### src/rtl/fb_read_arbiter.sv
// Frame-buffer read-port arbiter: video (real-time) vs CPU (best-effort) with bounded CPU starvation.
// Optional statistics outputs when FB_ARB_STATS_EN is defined.
module fb_read_arbiter #(
    parameter int unsigned AW         = 17,
    parameter int unsigned DW         = 32,
    parameter int unsigned RD_LAT     = 2,
    parameter int unsigned STARVE_MAX = 8
) (
    input  logic          clk,
    input  logic          reset,
    input  logic          vid_req,
    input  logic [AW-1:0] vid_addr,
    output logic          vid_gnt,
    output logic          vid_valid,
    output logic [DW-1:0] vid_data,
    input  logic          cpu_req,
    input  logic [AW-1:0] cpu_addr,
    output logic          cpu_gnt,
    output logic          cpu_valid,
    output logic [DW-1:0] cpu_data,
    output logic [AW-1:0] rdaddress,
    input  logic [DW-1:0] q
`ifdef FB_ARB_STATS_EN
    ,
    output logic [15:0]   cpu_stall_cycles,
    output logic [7:0]    forced_grants
`endif
);

    localparam int unsigned SW = $clog2(STARVE_MAX + 1);
    localparam logic [SW-1:0] STARVE_LIM = SW'(STARVE_MAX);

    logic [SW-1:0]   starve_cnt;
    logic            starve_at_max;
    logic [RD_LAT:0] tag_v;
    logic [RD_LAT:0] tag_cpu;

    assign starve_at_max = (starve_cnt == STARVE_LIM);

    // Grants are gated by reset so nothing is handshaken while the block is held in reset.
    always_comb begin
        vid_gnt = 1'b0;
        cpu_gnt = 1'b0;
        if (reset) begin
            if (vid_req && cpu_req) begin
                if (starve_at_max) cpu_gnt = 1'b1;
                else               vid_gnt = 1'b1;
            end else begin
                vid_gnt = vid_req;
                cpu_gnt = cpu_req;
            end
        end
    end

    always_ff @(posedge clk or negedge reset) begin
        if (!reset) begin
            starve_cnt <= '0;
        end else if (!cpu_req || cpu_gnt) begin
            starve_cnt <= '0;
        end else if (!starve_at_max) begin
            starve_cnt <= starve_cnt + 1'b1;
        end
    end

    always_ff @(posedge clk or negedge reset) begin
        if (!reset) begin
            rdaddress <= '0;
        end else if (vid_gnt) begin
            rdaddress <= vid_addr;
        end else if (cpu_gnt) begin
            rdaddress <= cpu_addr;
        end
    end

    // Tag stage RD_LAT lines up with the cycle in which q holds the data for that read.
    always_ff @(posedge clk or negedge reset) begin
        if (!reset) begin
            tag_v   <= '0;
            tag_cpu <= '0;
        end else begin
            tag_v   <= {tag_v[RD_LAT-1:0], vid_gnt | cpu_gnt};
            tag_cpu <= {tag_cpu[RD_LAT-1:0], cpu_gnt};
        end
    end

    always_ff @(posedge clk or negedge reset) begin
        if (!reset) begin
            vid_valid <= 1'b0;
            cpu_valid <= 1'b0;
            vid_data  <= '0;
            cpu_data  <= '0;
        end else begin
            vid_valid <= 1'b0;
            cpu_valid <= 1'b0;
            if (tag_v[RD_LAT]) begin
                if (tag_cpu[RD_LAT]) begin
                    cpu_data  <= q;
                    cpu_valid <= 1'b1;
                end else begin
                    vid_data  <= q;
                    vid_valid <= 1'b1;
                end
            end
        end
    end

`ifdef FB_ARB_STATS_EN
    always_ff @(posedge clk or negedge reset) begin
        if (!reset) begin
            cpu_stall_cycles <= '0;
            forced_grants    <= '0;
        end else begin
            if (cpu_req && !cpu_gnt && (cpu_stall_cycles != '1))
                cpu_stall_cycles <= cpu_stall_cycles + 1'b1;
            if (cpu_gnt && vid_req && (forced_grants != '1))
                forced_grants <= forced_grants + 1'b1;
        end
    end
`endif

endmodule

### config.mk
export PLATFORM = asap7
export DESIGN_NAME = fb_read_arbiter
export DESIGN_NICKNAME = d
export VERILOG_FILES = /design/src/rtl/fb_read_arbiter.sv
export SDC_FILE = /design/constraint.sdc
export NUM_CORES = 1
export LEC_CHECK = 0
export ABC_AREA = 1
export BUFFER_PORTS_ARGS = -buffer_cell BUFx4_ASAP7_75t_R
export CORE_ASPECT_RATIO = 1.2
export CORE_UTILIZATION = 35
export CORNER = BC
export CTS_CLUSTER_DIAMETER = 25
export DETAILED_ROUTE_END_ITERATION = 6
export PLACE_DENSITY = 0.62
export SLEW_MARGIN = 5
export SYNTH_ARGS = -nofsm -noshare
export SYNTH_HDL_FRONTEND = slang
export SYNTH_SLANG_ARGS = --single-unit
### constraint.sdc
# times in ps, capacitances in fF
create_clock -name clk -period 190 [get_ports clk]
set_clock_uncertainty 10 [all_clocks]
set_input_delay 38 -clock clk [delete_from_list [all_inputs] [get_ports clk]]
set_output_delay 38 -clock clk [all_outputs]
set_load 0.5 [all_outputs]
==> results of run 1 <==
[timing repair]
action                                  in CTS  in global routing
hold buffers                                68                  1
resized for setup                            3                  3
endpoints found under the setup margin       2                  2
hold endpoints to repair                    85                  1
pin swaps                                    5                  6
setup buffers                                6                  2
[where the power goes]
part           total (mW)  switching [mW]  internal (mW)
logic               0.630           0.242          0.388
clock network       0.460           0.243          0.216
registers           0.822          0.0878          0.734
total                1.91           0.573           1.34
[metrics by stage]
stage          std cells  setup TNS [ps]
6_report             887           -53.5
5_1_grt              887           -80.1
3_5_place_dp         794               0
2_1_floorplan        538               0
3_3_place_gp         794               0
4_1_cts              884           -48.1
[final timing paths]
| path | from | to | slack (ps) |
|---|---|---|---|
| max in group asynchronous | reset | rdaddress[7] | 93 |
| worst max-delay path | starve_cnt[1] | cpu_gnt | -27 |
| worst max register to register | starve_cnt[1] | rdaddress[4] | -3 |
| worst min register to register | tag_cpu[1] | tag_cpu[2] | 20 |
| worst min-delay path | cpu_addr[11] | rdaddress[11] | 3 |
| min in group asynchronous | reset | rdaddress[2] | 6 |
[cell usage after synthesis, drive strengths merged]
| cell | n | area [um2] |
|---|---|---|
| AOI21 | 35 | 4.08 |
| OAI21 | 18 | 2.10 |
| NOR3 | 2 | 0.452 |
| BUF | 22 | 2.25 |
| AO21 | 66 | 5.77 |
| OA211 | 1 | 0.117 |
| XOR2 | 2 | 0.321 |
| TIEHI | 1 | 0.0437 |
| NOR2 | 72 | 6.36 |
| NAND2 | 21 | 2.01 |
| DFFASRHQN | 93 | 35.3 |
| INV | 113 | 4.99 |
[cells by family (layout without fill, tap and decap cells)]
group / count (synthesis) / in the layout
AND/OR/NAND/NOR: 95 / 95
flip-flops: 93 / 93
XOR/XNOR: 2 / 2
AO/OA/AOI/OAI: 120 / 120
other: 1 / 93
buffers and inverters: 135 / 376
[worst max-delay path: cells and delay by family (launching register included)]
family | cells | cell delay [ps]
simple gates | 2 | 29
buf+inv | 1 | 13
compound gates | 1 | 26
flops | 1 | 52
[final cells by class]
class	count	area (um2)	share of cell area
Tap cell	108	3.15	0.0335
Inverter	113	4.99	0.0530
Sequential cell	93	35.3	0.375
Timing Repair Buffer	247	23.5	0.250
Tie cell	93	4.07	0.0432
Multi-Input combinational cell	217	21.3	0.227
Clock inverter	2	0.175	0.00186
Clock buffer	14	1.65	0.0175
[layer usage]
metal / GRT usage / vias up / share of wire / routed length, um
M1: - / 1890 / - / -
M2: 0.170 / 2579 / 0.40 / 557
M3: 0.136 / 272 / 0.46 / 642
M4: 0.0306 / 65 / 0.099 / 138
M5: 0.0260 / 0 / 0.035 / 48
M6: 0 / 0 / 0 / 0
M7: 0 / - / 0 / 0
[cells in the final DEF, fill, tap and decap left out, types with 16 or more instances in the layout]
cell                     count
BUFx4_ASAP7_75t_R          161
INVx1_ASAP7_75t_R          111
DFFASRHQNx1_ASAP7_75t_R     93
TIEHIx1_ASAP7_75t_R         93
BUFx2_ASAP7_75t_R           71
NOR2x1_ASAP7_75t_R          69
AO21x1_ASAP7_75t_R          66
AOI21x1_ASAP7_75t_R         35
OAI21x1_ASAP7_75t_R         18
NAND2x1_ASAP7_75t_R         18
BUFx3_ASAP7_75t_R           16
[sequential cells by signal, indices dropped and copies added (netlist names)]
signal and count:
tag_cpu 3, cpu_data 32, vid_data 32, cpu_valid 1, tag_v 3, rdaddress 17
vid_valid 1, starve_cnt 4
==> flow_metrics.tcl, run 1 <==
set metrics [dict create \
    outcome "finished, violations left" \
    failing_checks "negative setup slack" \
    wl_per_cell_um 1.56 \
    overall_via_count_from_detail_route 4806 \
    floorplan.die.height_um 16.8 \
    report.final.setup_viol 5 \
    post_synthesis_share_of_cell_area_spent_on_and_or_nand_and_nor_gates 0.138 \
    fp-row-count 54 \
    complex_gate_fraction_of_the_synthesized_area 0.189 \
    avgViaCountPerCell 5.42 \
    htree_levels 3 \
    maxSlewViolCount 0 \
    path_max_fanout 3 \
    io_buffer_count 154 \
    cts.reportedPaths.clkPinSlew_ps 24 \
    required_ps 142 \
    grt_pass1_wl_mm 2.32 \
    final_weighted_congestion_in_routability_driven_placement 0.538 \
    nets 844 \
    placement.cell_area_um2 86.3 \
    die_area_um2 240 \
    largest_family_of_logic_cells_by_synthesized_area "compound AO/OA/AOI/OAI gates" \
    postSynthCellCount 446 \
    syn_area_per_cell_um2 0.143 \
    grt_max_degree 90 \
    rr_worst_depth 9 \
    critical_path_arrival_ps 169 \
    sink_count 93 \
    period_minus_slack_ps 217 \
    drc 0 \
    detail_route.wirelength_mm 1.39 \
    cts_tree "built" \
    max-cap-violations 0 \
    synth-adder-area-share 0 \
    timing.critical_path.cells "NAND2x2 > NOR2x2 > OA211x2 > BUFx6f" \
    worst_pin_slew_ps 177 \
    timing.hold.ws_ps 2.87 \
    design_power_total_mw 1.91 \
    drt_first_pass_iters 3 \
    number_of_diodes 0 \
    synth.lib_cells_used.distinct 20 \
    insertion_delay_ps 47 \
    max_slew_margin 0.447 \
    drt_iter0_drc 95 \
    grt_use_total 0.0735 \
    die-width_um 14.3 \
    timing.hold.worst_path_depth 4 \
    clock_tree_buffer_depth 2 \
    n_fill_cell 959 \
    post-place-ws_ps 6.74 \
    fmax_mhz 4610 \
    worst_path_max_delay_cell "DFFASRHQNx1_ASAP7_75t_R" \
    critPathKind "reg2out" \
    setup.worst_path.start_class "register" \
    postSynthRegisterBits 93 \
    synth-seq-area-share 0.553 \
    critical_path.endpoint_type "primary output" \
    parity_gate_share_of_the_synthesized_area_counting_xor_and_xnor_cells 0.00503 \
    utilization 0.527 \
    core_area_um2 179 \
    yosys_warnings 1 \
    layout-drive-gt1-share 0.353 \
    cellLeakagePower_nw 43.4 \
    globalRoute.totalOverflow 0 \
    grt_pass1_vias 4757 \
    power_density_over_the_cells_nw_per_um2 20300 \
    clock_tree.root_cell "BUFx4_ASAP7_75t_R" \
    finalHoldViolCount 0 \
    timing.hold.worst.class "in2reg" \
    initial_core_util 0.357 \
    layout-area-overhead-vs-synth_pct 47.6 \
    slowest_delay_ps 52 \
    final.period_utilization 1.14 \
    cts-buffers-inserted 9 \
    ios 155 \
    grt_setup_unrepaired "yes" \
    post_synth_design_cell_area_um2 63.7 \
    irDropWorstVdd_v 0.00460 \
    dp_hpwl_mm 1.05 \
    finish.instance_area_um2 94.1 \
    final_critical_path_setup_slack_ps -27.1 \
    route.antenna.remaining_nets 0 \
]
Note: power is estimated with default switching activity, not from simulation.
==> run 2: changes to the inputs <==
--- a/config.mk
+++ b/config.mk
@@ -12,6 +12,7 @@
 export CORNER = BC
 export CTS_CLUSTER_DIAMETER = 25
 export DETAILED_ROUTE_END_ITERATION = 6
+export GPL_TIMING_DRIVEN = 0
 export PLACE_DENSITY = 0.62
 export SLEW_MARGIN = 5
 export SYNTH_ARGS = -nofsm -noshare
==> constraint.sdc (replaced) <==
# times in ps, capacitances in fF
create_clock -name clk -period 190 [get_ports clk]
set_clock_uncertainty 10 [all_clocks]
set_input_delay 38 -clock clk [delete_from_list [all_inputs] [get_ports clk]]
set_output_delay 38 -clock clk [all_outputs]
set_load 5 [all_outputs]
==> flow_metrics.tcl, run 2 (same netlist as run 1, synthesis figures left out) <==
set metrics [dict create \
    outcome "finished, violations left" \
    failing_checks "negative setup slack" \
    grt_pass1_vias 4932 \
    global_route.usage.m2 0.171 \
    irDropWorstVdd_v 0.00576 \
    layout_common_cells "BUFx4_ASAP7_75t_R (160), INVx1_ASAP7_75t_R (111), DFFASRHQNx1_ASAP7_75t_R (93), TIEHIx1_ASAP7_75t_R (93), BUFx2_ASAP7_75t_R (80)" \
    final_std_cells_w_o_fill 900 \
    worst_pin_slew_ps 198 \
    grt_use_m4 0.0360 \
    whs_endpoint "rdaddress[13]" \
    io_buffer_count 154 \
    timing.hold.worst_path_depth 4 \
    die-width_um 14.3 \
    drt_iter0_drc 90 \
    htree_levels 3 \
    ios 155 \
    fp-row-count 54 \
    timing.hold.worst.class "in2reg" \
    setup.worst_path.start_class "register" \
    final_common_cell "BUFx4_ASAP7_75t_R" \
    die_area_um2 240 \
    placement.cell_area_um2 86.6 \
    cts.reportedPaths.clkPinSlew_ps 21 \
    insertion_delay_ps 48 \
    max-cap-violations 0 \
    dp_cells 800 \
    report.final.setup_viol 2 \
    rr_worst_depth 8 \
    layout-area-overhead-vs-synth_pct 49.3 \
    final_critical_path_setup_slack_ps -39.7 \
    initial_core_util 0.357 \
    number_of_diodes 0 \
    avgViaCountPerCell 5.43 \
    clock_tree_buffer_depth 2 \
    dp_hpwl_mm 1.09 \
    grt_setup_unrepaired "yes" \
    drt_first_pass_iters 2 \
    wl_per_cell_um 1.68 \
    final_weighted_congestion_in_routability_driven_placement 0.553 \
    fin_setup_tns_ps -67.2 \
    required_ps 142 \
    path_max_fanout 2 \
    layout-drive-gt1-share 0.361 \
    cts_tree "built" \
    final.period_utilization 1.21 \
    detail_route.wirelength_mm 1.51 \
    grt_busiest_layer "M2" \
    worst_r2r_endpoint "rdaddress[12]" \
    critPathKind "reg2out" \
    cts-buffers-inserted 9 \
    grt_use_total 0.0794 \
    fmax_mhz 4350 \
    finalHoldViolCount 0 \
    overall_via_count_from_detail_route 4890 \
    globalRoute.totalOverflow 0 \
    period_minus_slack_ps 230 \
    sink_count 93 \
    nets 857 \
    grt_max_degree 61 \
    finish.instance_area_um2 95.2 \
    maxSlewViolCount 0 \
    grt_pass1_wl_mm 2.47 \
    power_density_over_the_cells_nw_per_um2 22700 \
    critical_path_arrival_ps 182 \
    design_power_total_mw 2.16 \
    critical_path.endpoint_type "primary output" \
    route.antenna.remaining_nets 0 \
    max_slew_margin 0.380 \
    m3_usage 0.159 \
    cellLeakagePower_nw 44.4 \
    drc 0 \
    floorplan.die.height_um 16.8 \
    setup.reg_to_reg.worst_slack_ps 3 \
    post-place-ws_ps -112 \
    clock_tree.root_cell "BUFx4_ASAP7_75t_R" \
    core_area_um2 179 \
    timing.rr.start "starve_cnt[3]" \
    hp-start "cpu_addr[13]" \
    layout_top_registers "cpu_data (32), vid_data (32), rdaddress (17)" \
]
-- run 2: changes by cell type in the layout (fill, tap and decap cells not counted), sizes merged --
cell	previous run	this run
BUF	261	275
INV	115	114
-- run 2: layout make-up --
type                    count  area [um2]
repair buffers            239        22.4
tie cells                  93        4.07
fillers                   944        83.5
multi-input cells         217        21.2
inverters                 113        4.99
plain buffers              21        2.04
clock inverters             1       0.102
well taps                 108        3.15
flip-flops and latches     93        35.3
clock buffers              15        1.98
-- run 2: worst max-delay path, stage by stage, from the launching register on --
cell	delay, ps
DFFASRHQNx1_ASAP7_75t_R	47
INVx3_ASAP7_75t_R	9
NAND2x2_ASAP7_75t_R	12
NOR2x2_ASAP7_75t_R	11
BUFx3_ASAP7_75t_R	14
OA211x2_ASAP7_75t_R	24
BUFx6f_ASAP7_75t_R	16
-- run 2: repair_timing --
| item | 4_1_cts | 5_1_grt |
|---|---|---|
| pin swaps | 5 | 0 |
| setup buffers | 10 | 6 |
| hold buffers | 69 | 0 |
| setup endpoints to repair | 20 | 2 |
| endpoints found under the hold margin | 142 | 0 |
| gates resized for setup | 8 | 2 |
-- run 2: worst max path at each step --
stage                  startpoint       to  cells past startpoint
CTS                 starve_cnt[3]  cpu_gnt                      6
floorplan           starve_cnt[0]  vid_gnt                      5
global route        starve_cnt[3]  cpu_gnt                      6
global placement            reset  vid_gnt                      6
detailed placement          reset  vid_gnt                      6
finish              starve_cnt[3]  cpu_gnt                      6
-- run 2: layer usage --
layer  vias to the layer above  routed length, um
M1                        1916                  -
M5                           0                 49
M7                           -                  0
M3                         299                721
M4                          64                160
M6                           0                  0
M2                        2611                577
-- run 2: stage by stage --
step / util / hold WS (ps)
finish: 0.533 / 4.53
global route: 0.533 / 1.54
CTS: 0.529 / 2.60
detailed placement: 0.485 / 21.1
global placement: 0.485 / 21.0
floorplan: - / 11.1
-- run 2: power by group --
part / total, mW / leakage [nW] / internal (mW) / switching (mW)
Clock: 0.509 / 1.72 / 0.266 / 0.244
Combinational: 0.827 / 32.1 / 0.394 / 0.433
Sequential: 0.820 / 10.6 / 0.734 / 0.0861
Total: 2.16 / 44.4 / 1.39 / 0.763
==> run 3: changes to the inputs <==
--- a/config.mk
+++ b/config.mk
@@ -10,6 +10,7 @@
 export CORE_ASPECT_RATIO = 1.2
 export CORE_UTILIZATION = 35
 export CORNER = BC
+export CTS_BUF_LIST = BUFx16f_ASAP7_75t_R
 export CTS_CLUSTER_DIAMETER = 25
 export DETAILED_ROUTE_END_ITERATION = 6
 export GPL_TIMING_DRIVEN = 0
==> flow_metrics.tcl, run 3 (same netlist as run 1, synthesis figures left out) <==
set metrics [dict create \
    outcome "finished, violations left" \
    failing_checks "negative hold slack, negative setup slack" \
    n_fill_cell 984 \
    worst_pin_slew_ps 88.0 \
    period_minus_slack_ps 218 \
    htree_levels 3 \
    fp-row-count 54 \
    grt_max_degree 96 \
    timing.hold.worst.class "in2async" \
    wl_per_cell_um 1.73 \
    report.final.setup_viol 2 \
    drt_iter0_drc 96 \
    layout_top_registers "cpu_data (32), vid_data (32), rdaddress (17)" \
    cellLeakagePower_nw 42.8 \
    dp_cells 800 \
    grt_use_total 0.0750 \
    utilization 0.512 \
    ios 155 \
    fmax_mhz 4590 \
    drt_first_pass_iters 4 \
    core_area_um2 179 \
    die_area_um2 240 \
    route.antenna.remaining_nets 0 \
    maxSlewViolCount 0 \
    grt_pass1_wl_mm 2.33 \
    sink_count 93 \
    cts.reportedPaths.clkPinSlew_ps 10 \
    final_critical_path_setup_slack_ps -27.8 \
    path_max_fanout 2 \
    cts-buffers-inserted 9 \
    critical_path_arrival_ps 170 \
    post-place-ws_ps -112 \
    grt_pass1_vias 4557 \
    cts_tree "built" \
    critPathKind "reg2out" \
    finalHoldViolCount 4 \
    setup.worst_path.start_class "register" \
    avgViaCountPerCell 5.48 \
    insertion_delay_ps 38 \
    final.period_utilization 1.15 \
    max_slew_margin 0.725 \
    required_ps 142 \
    layout-drive-gt1-share 0.300 \
    final_common_cell "BUFx4_ASAP7_75t_R" \
    overall_via_count_from_detail_route 4560 \
    fin_setup_tns_ps -42.8 \
    detail_route.wirelength_mm 1.44 \
    critical_path.endpoint_type "primary output" \
    irDropWorstVdd_v 0.00657 \
    drc 0 \
    power_density_over_the_cells_nw_per_um2 25900 \
    io_buffer_count 154 \
    timing.hold.ws_ps -2.02 \
    nets 789 \
    floorplan.die.height_um 16.8 \
    initial_core_util 0.357 \
    final_std_cells_w_o_fill 832 \
    finish.instance_area_um2 91.5 \
    layout_common_cells "BUFx4_ASAP7_75t_R (151), INVx1_ASAP7_75t_R (112), DFFASRHQNx1_ASAP7_75t_R (93), TIEHIx1_ASAP7_75t_R (93), NOR2x1_ASAP7_75t_R (71)" \
    clock_tree.root_cell "BUFx16f_ASAP7_75t_R" \
    placement.cell_area_um2 86.6 \
    max-cap-violations 0 \
    final_weighted_congestion_in_routability_driven_placement 0.553 \
    layout-area-overhead-vs-synth_pct 43.5 \
    number_of_diodes 0 \
    grt_setup_unrepaired "yes" \
    die-width_um 14.3 \
    clock_tree_buffer_depth 2 \
    dp_hpwl_mm 1.09 \
    globalRoute.totalOverflow 0 \
]
## run 3: changes by cell type in the layout (fill, tap and decap cells not counted), sizes merged
| cell | change |
|---|---|
| BUF | -74 |
| INV | +6 |
## run 3: final cells by class
type                    count  area [um2]  area share
well taps                 108        3.15      0.0344
inverters                 113        4.99      0.0545
clock inverters             7       0.437     0.00478
repair buffers            171        17.5       0.191
flip-flops and latches     93        35.3       0.385
plain buffers              21        1.98      0.0217
tie cells                  93        4.07      0.0445
multi-input cells         217        21.2       0.232
clock buffers               9        2.89      0.0316
## run 3: worst paths after layout
kind,to,startpoint,cells after the start,slack [ps]
worst max-delay path,cpu_gnt,starve_cnt[1],5,-28
worst min-delay path,vid_data[1],reset,1,-2
worst max register to register,rdaddress[11],starve_cnt[1],8,9
worst min register to register,tag_v[2],tag_v[1],1,19
min in group clk,rdaddress[0],cpu_addr[0],3,5
max in group asynchronous,vid_data[27],reset,2,122
## run 3: per-layer routing
layer,wire (um),vias up,part of all wire,track usage
M5,60,0,0.042,0.0291
M7,0,-,0,0
M2,545,2437,0.38,0.161
M6,0,0,0,0
M1,-,1780,-,-
M3,667,277,0.46,0.143
M4,170,66,0.12,0.0376
## run 3: critical path, cell delays in order, from the launching register on
cell,delay [ps]
DFFASRHQNx1_ASAP7_75t_R,48
NAND2x2_ASAP7_75t_R,17
NOR2x2_ASAP7_75t_R,11
BUFx3_ASAP7_75t_R,14
OA211x2_ASAP7_75t_R,24
BUFx6f_ASAP7_75t_R,16
## run 3: timing repair
action / 4_1_cts / 5_1_grt
hold endpoints to repair: 2 / 12
setup buffers: 10 / 5
gates resized for setup: 10 / 0
hold buffers: 1 / 1
pin swaps: 5 / 3
gates cloned: 0 / 0
setup endpoints to repair: 20 / 2
## run 3: power by group
part / switching (mW) / leakage, nW / internal [mW] / total (mW)
clock: 0.299 / 3.20 / 0.443 / 0.742
combinational: 0.424 / 29.0 / 0.372 / 0.796
sequential: 0.0859 / 10.6 / 0.741 / 0.827
total: 0.809 / 42.8 / 1.56 / 2.36
## run 3: metrics by stage
stage | power (mW) | hold WS [ps]
2_1_floorplan | 1.31 | 11.1
3_3_place_gp | 1.62 | 21.0
3_5_place_dp | 1.63 | 21.1
4_1_cts | 2.38 | 0.187
5_1_grt | 2.43 | -1.42
6_report | 2.36 | -2.02
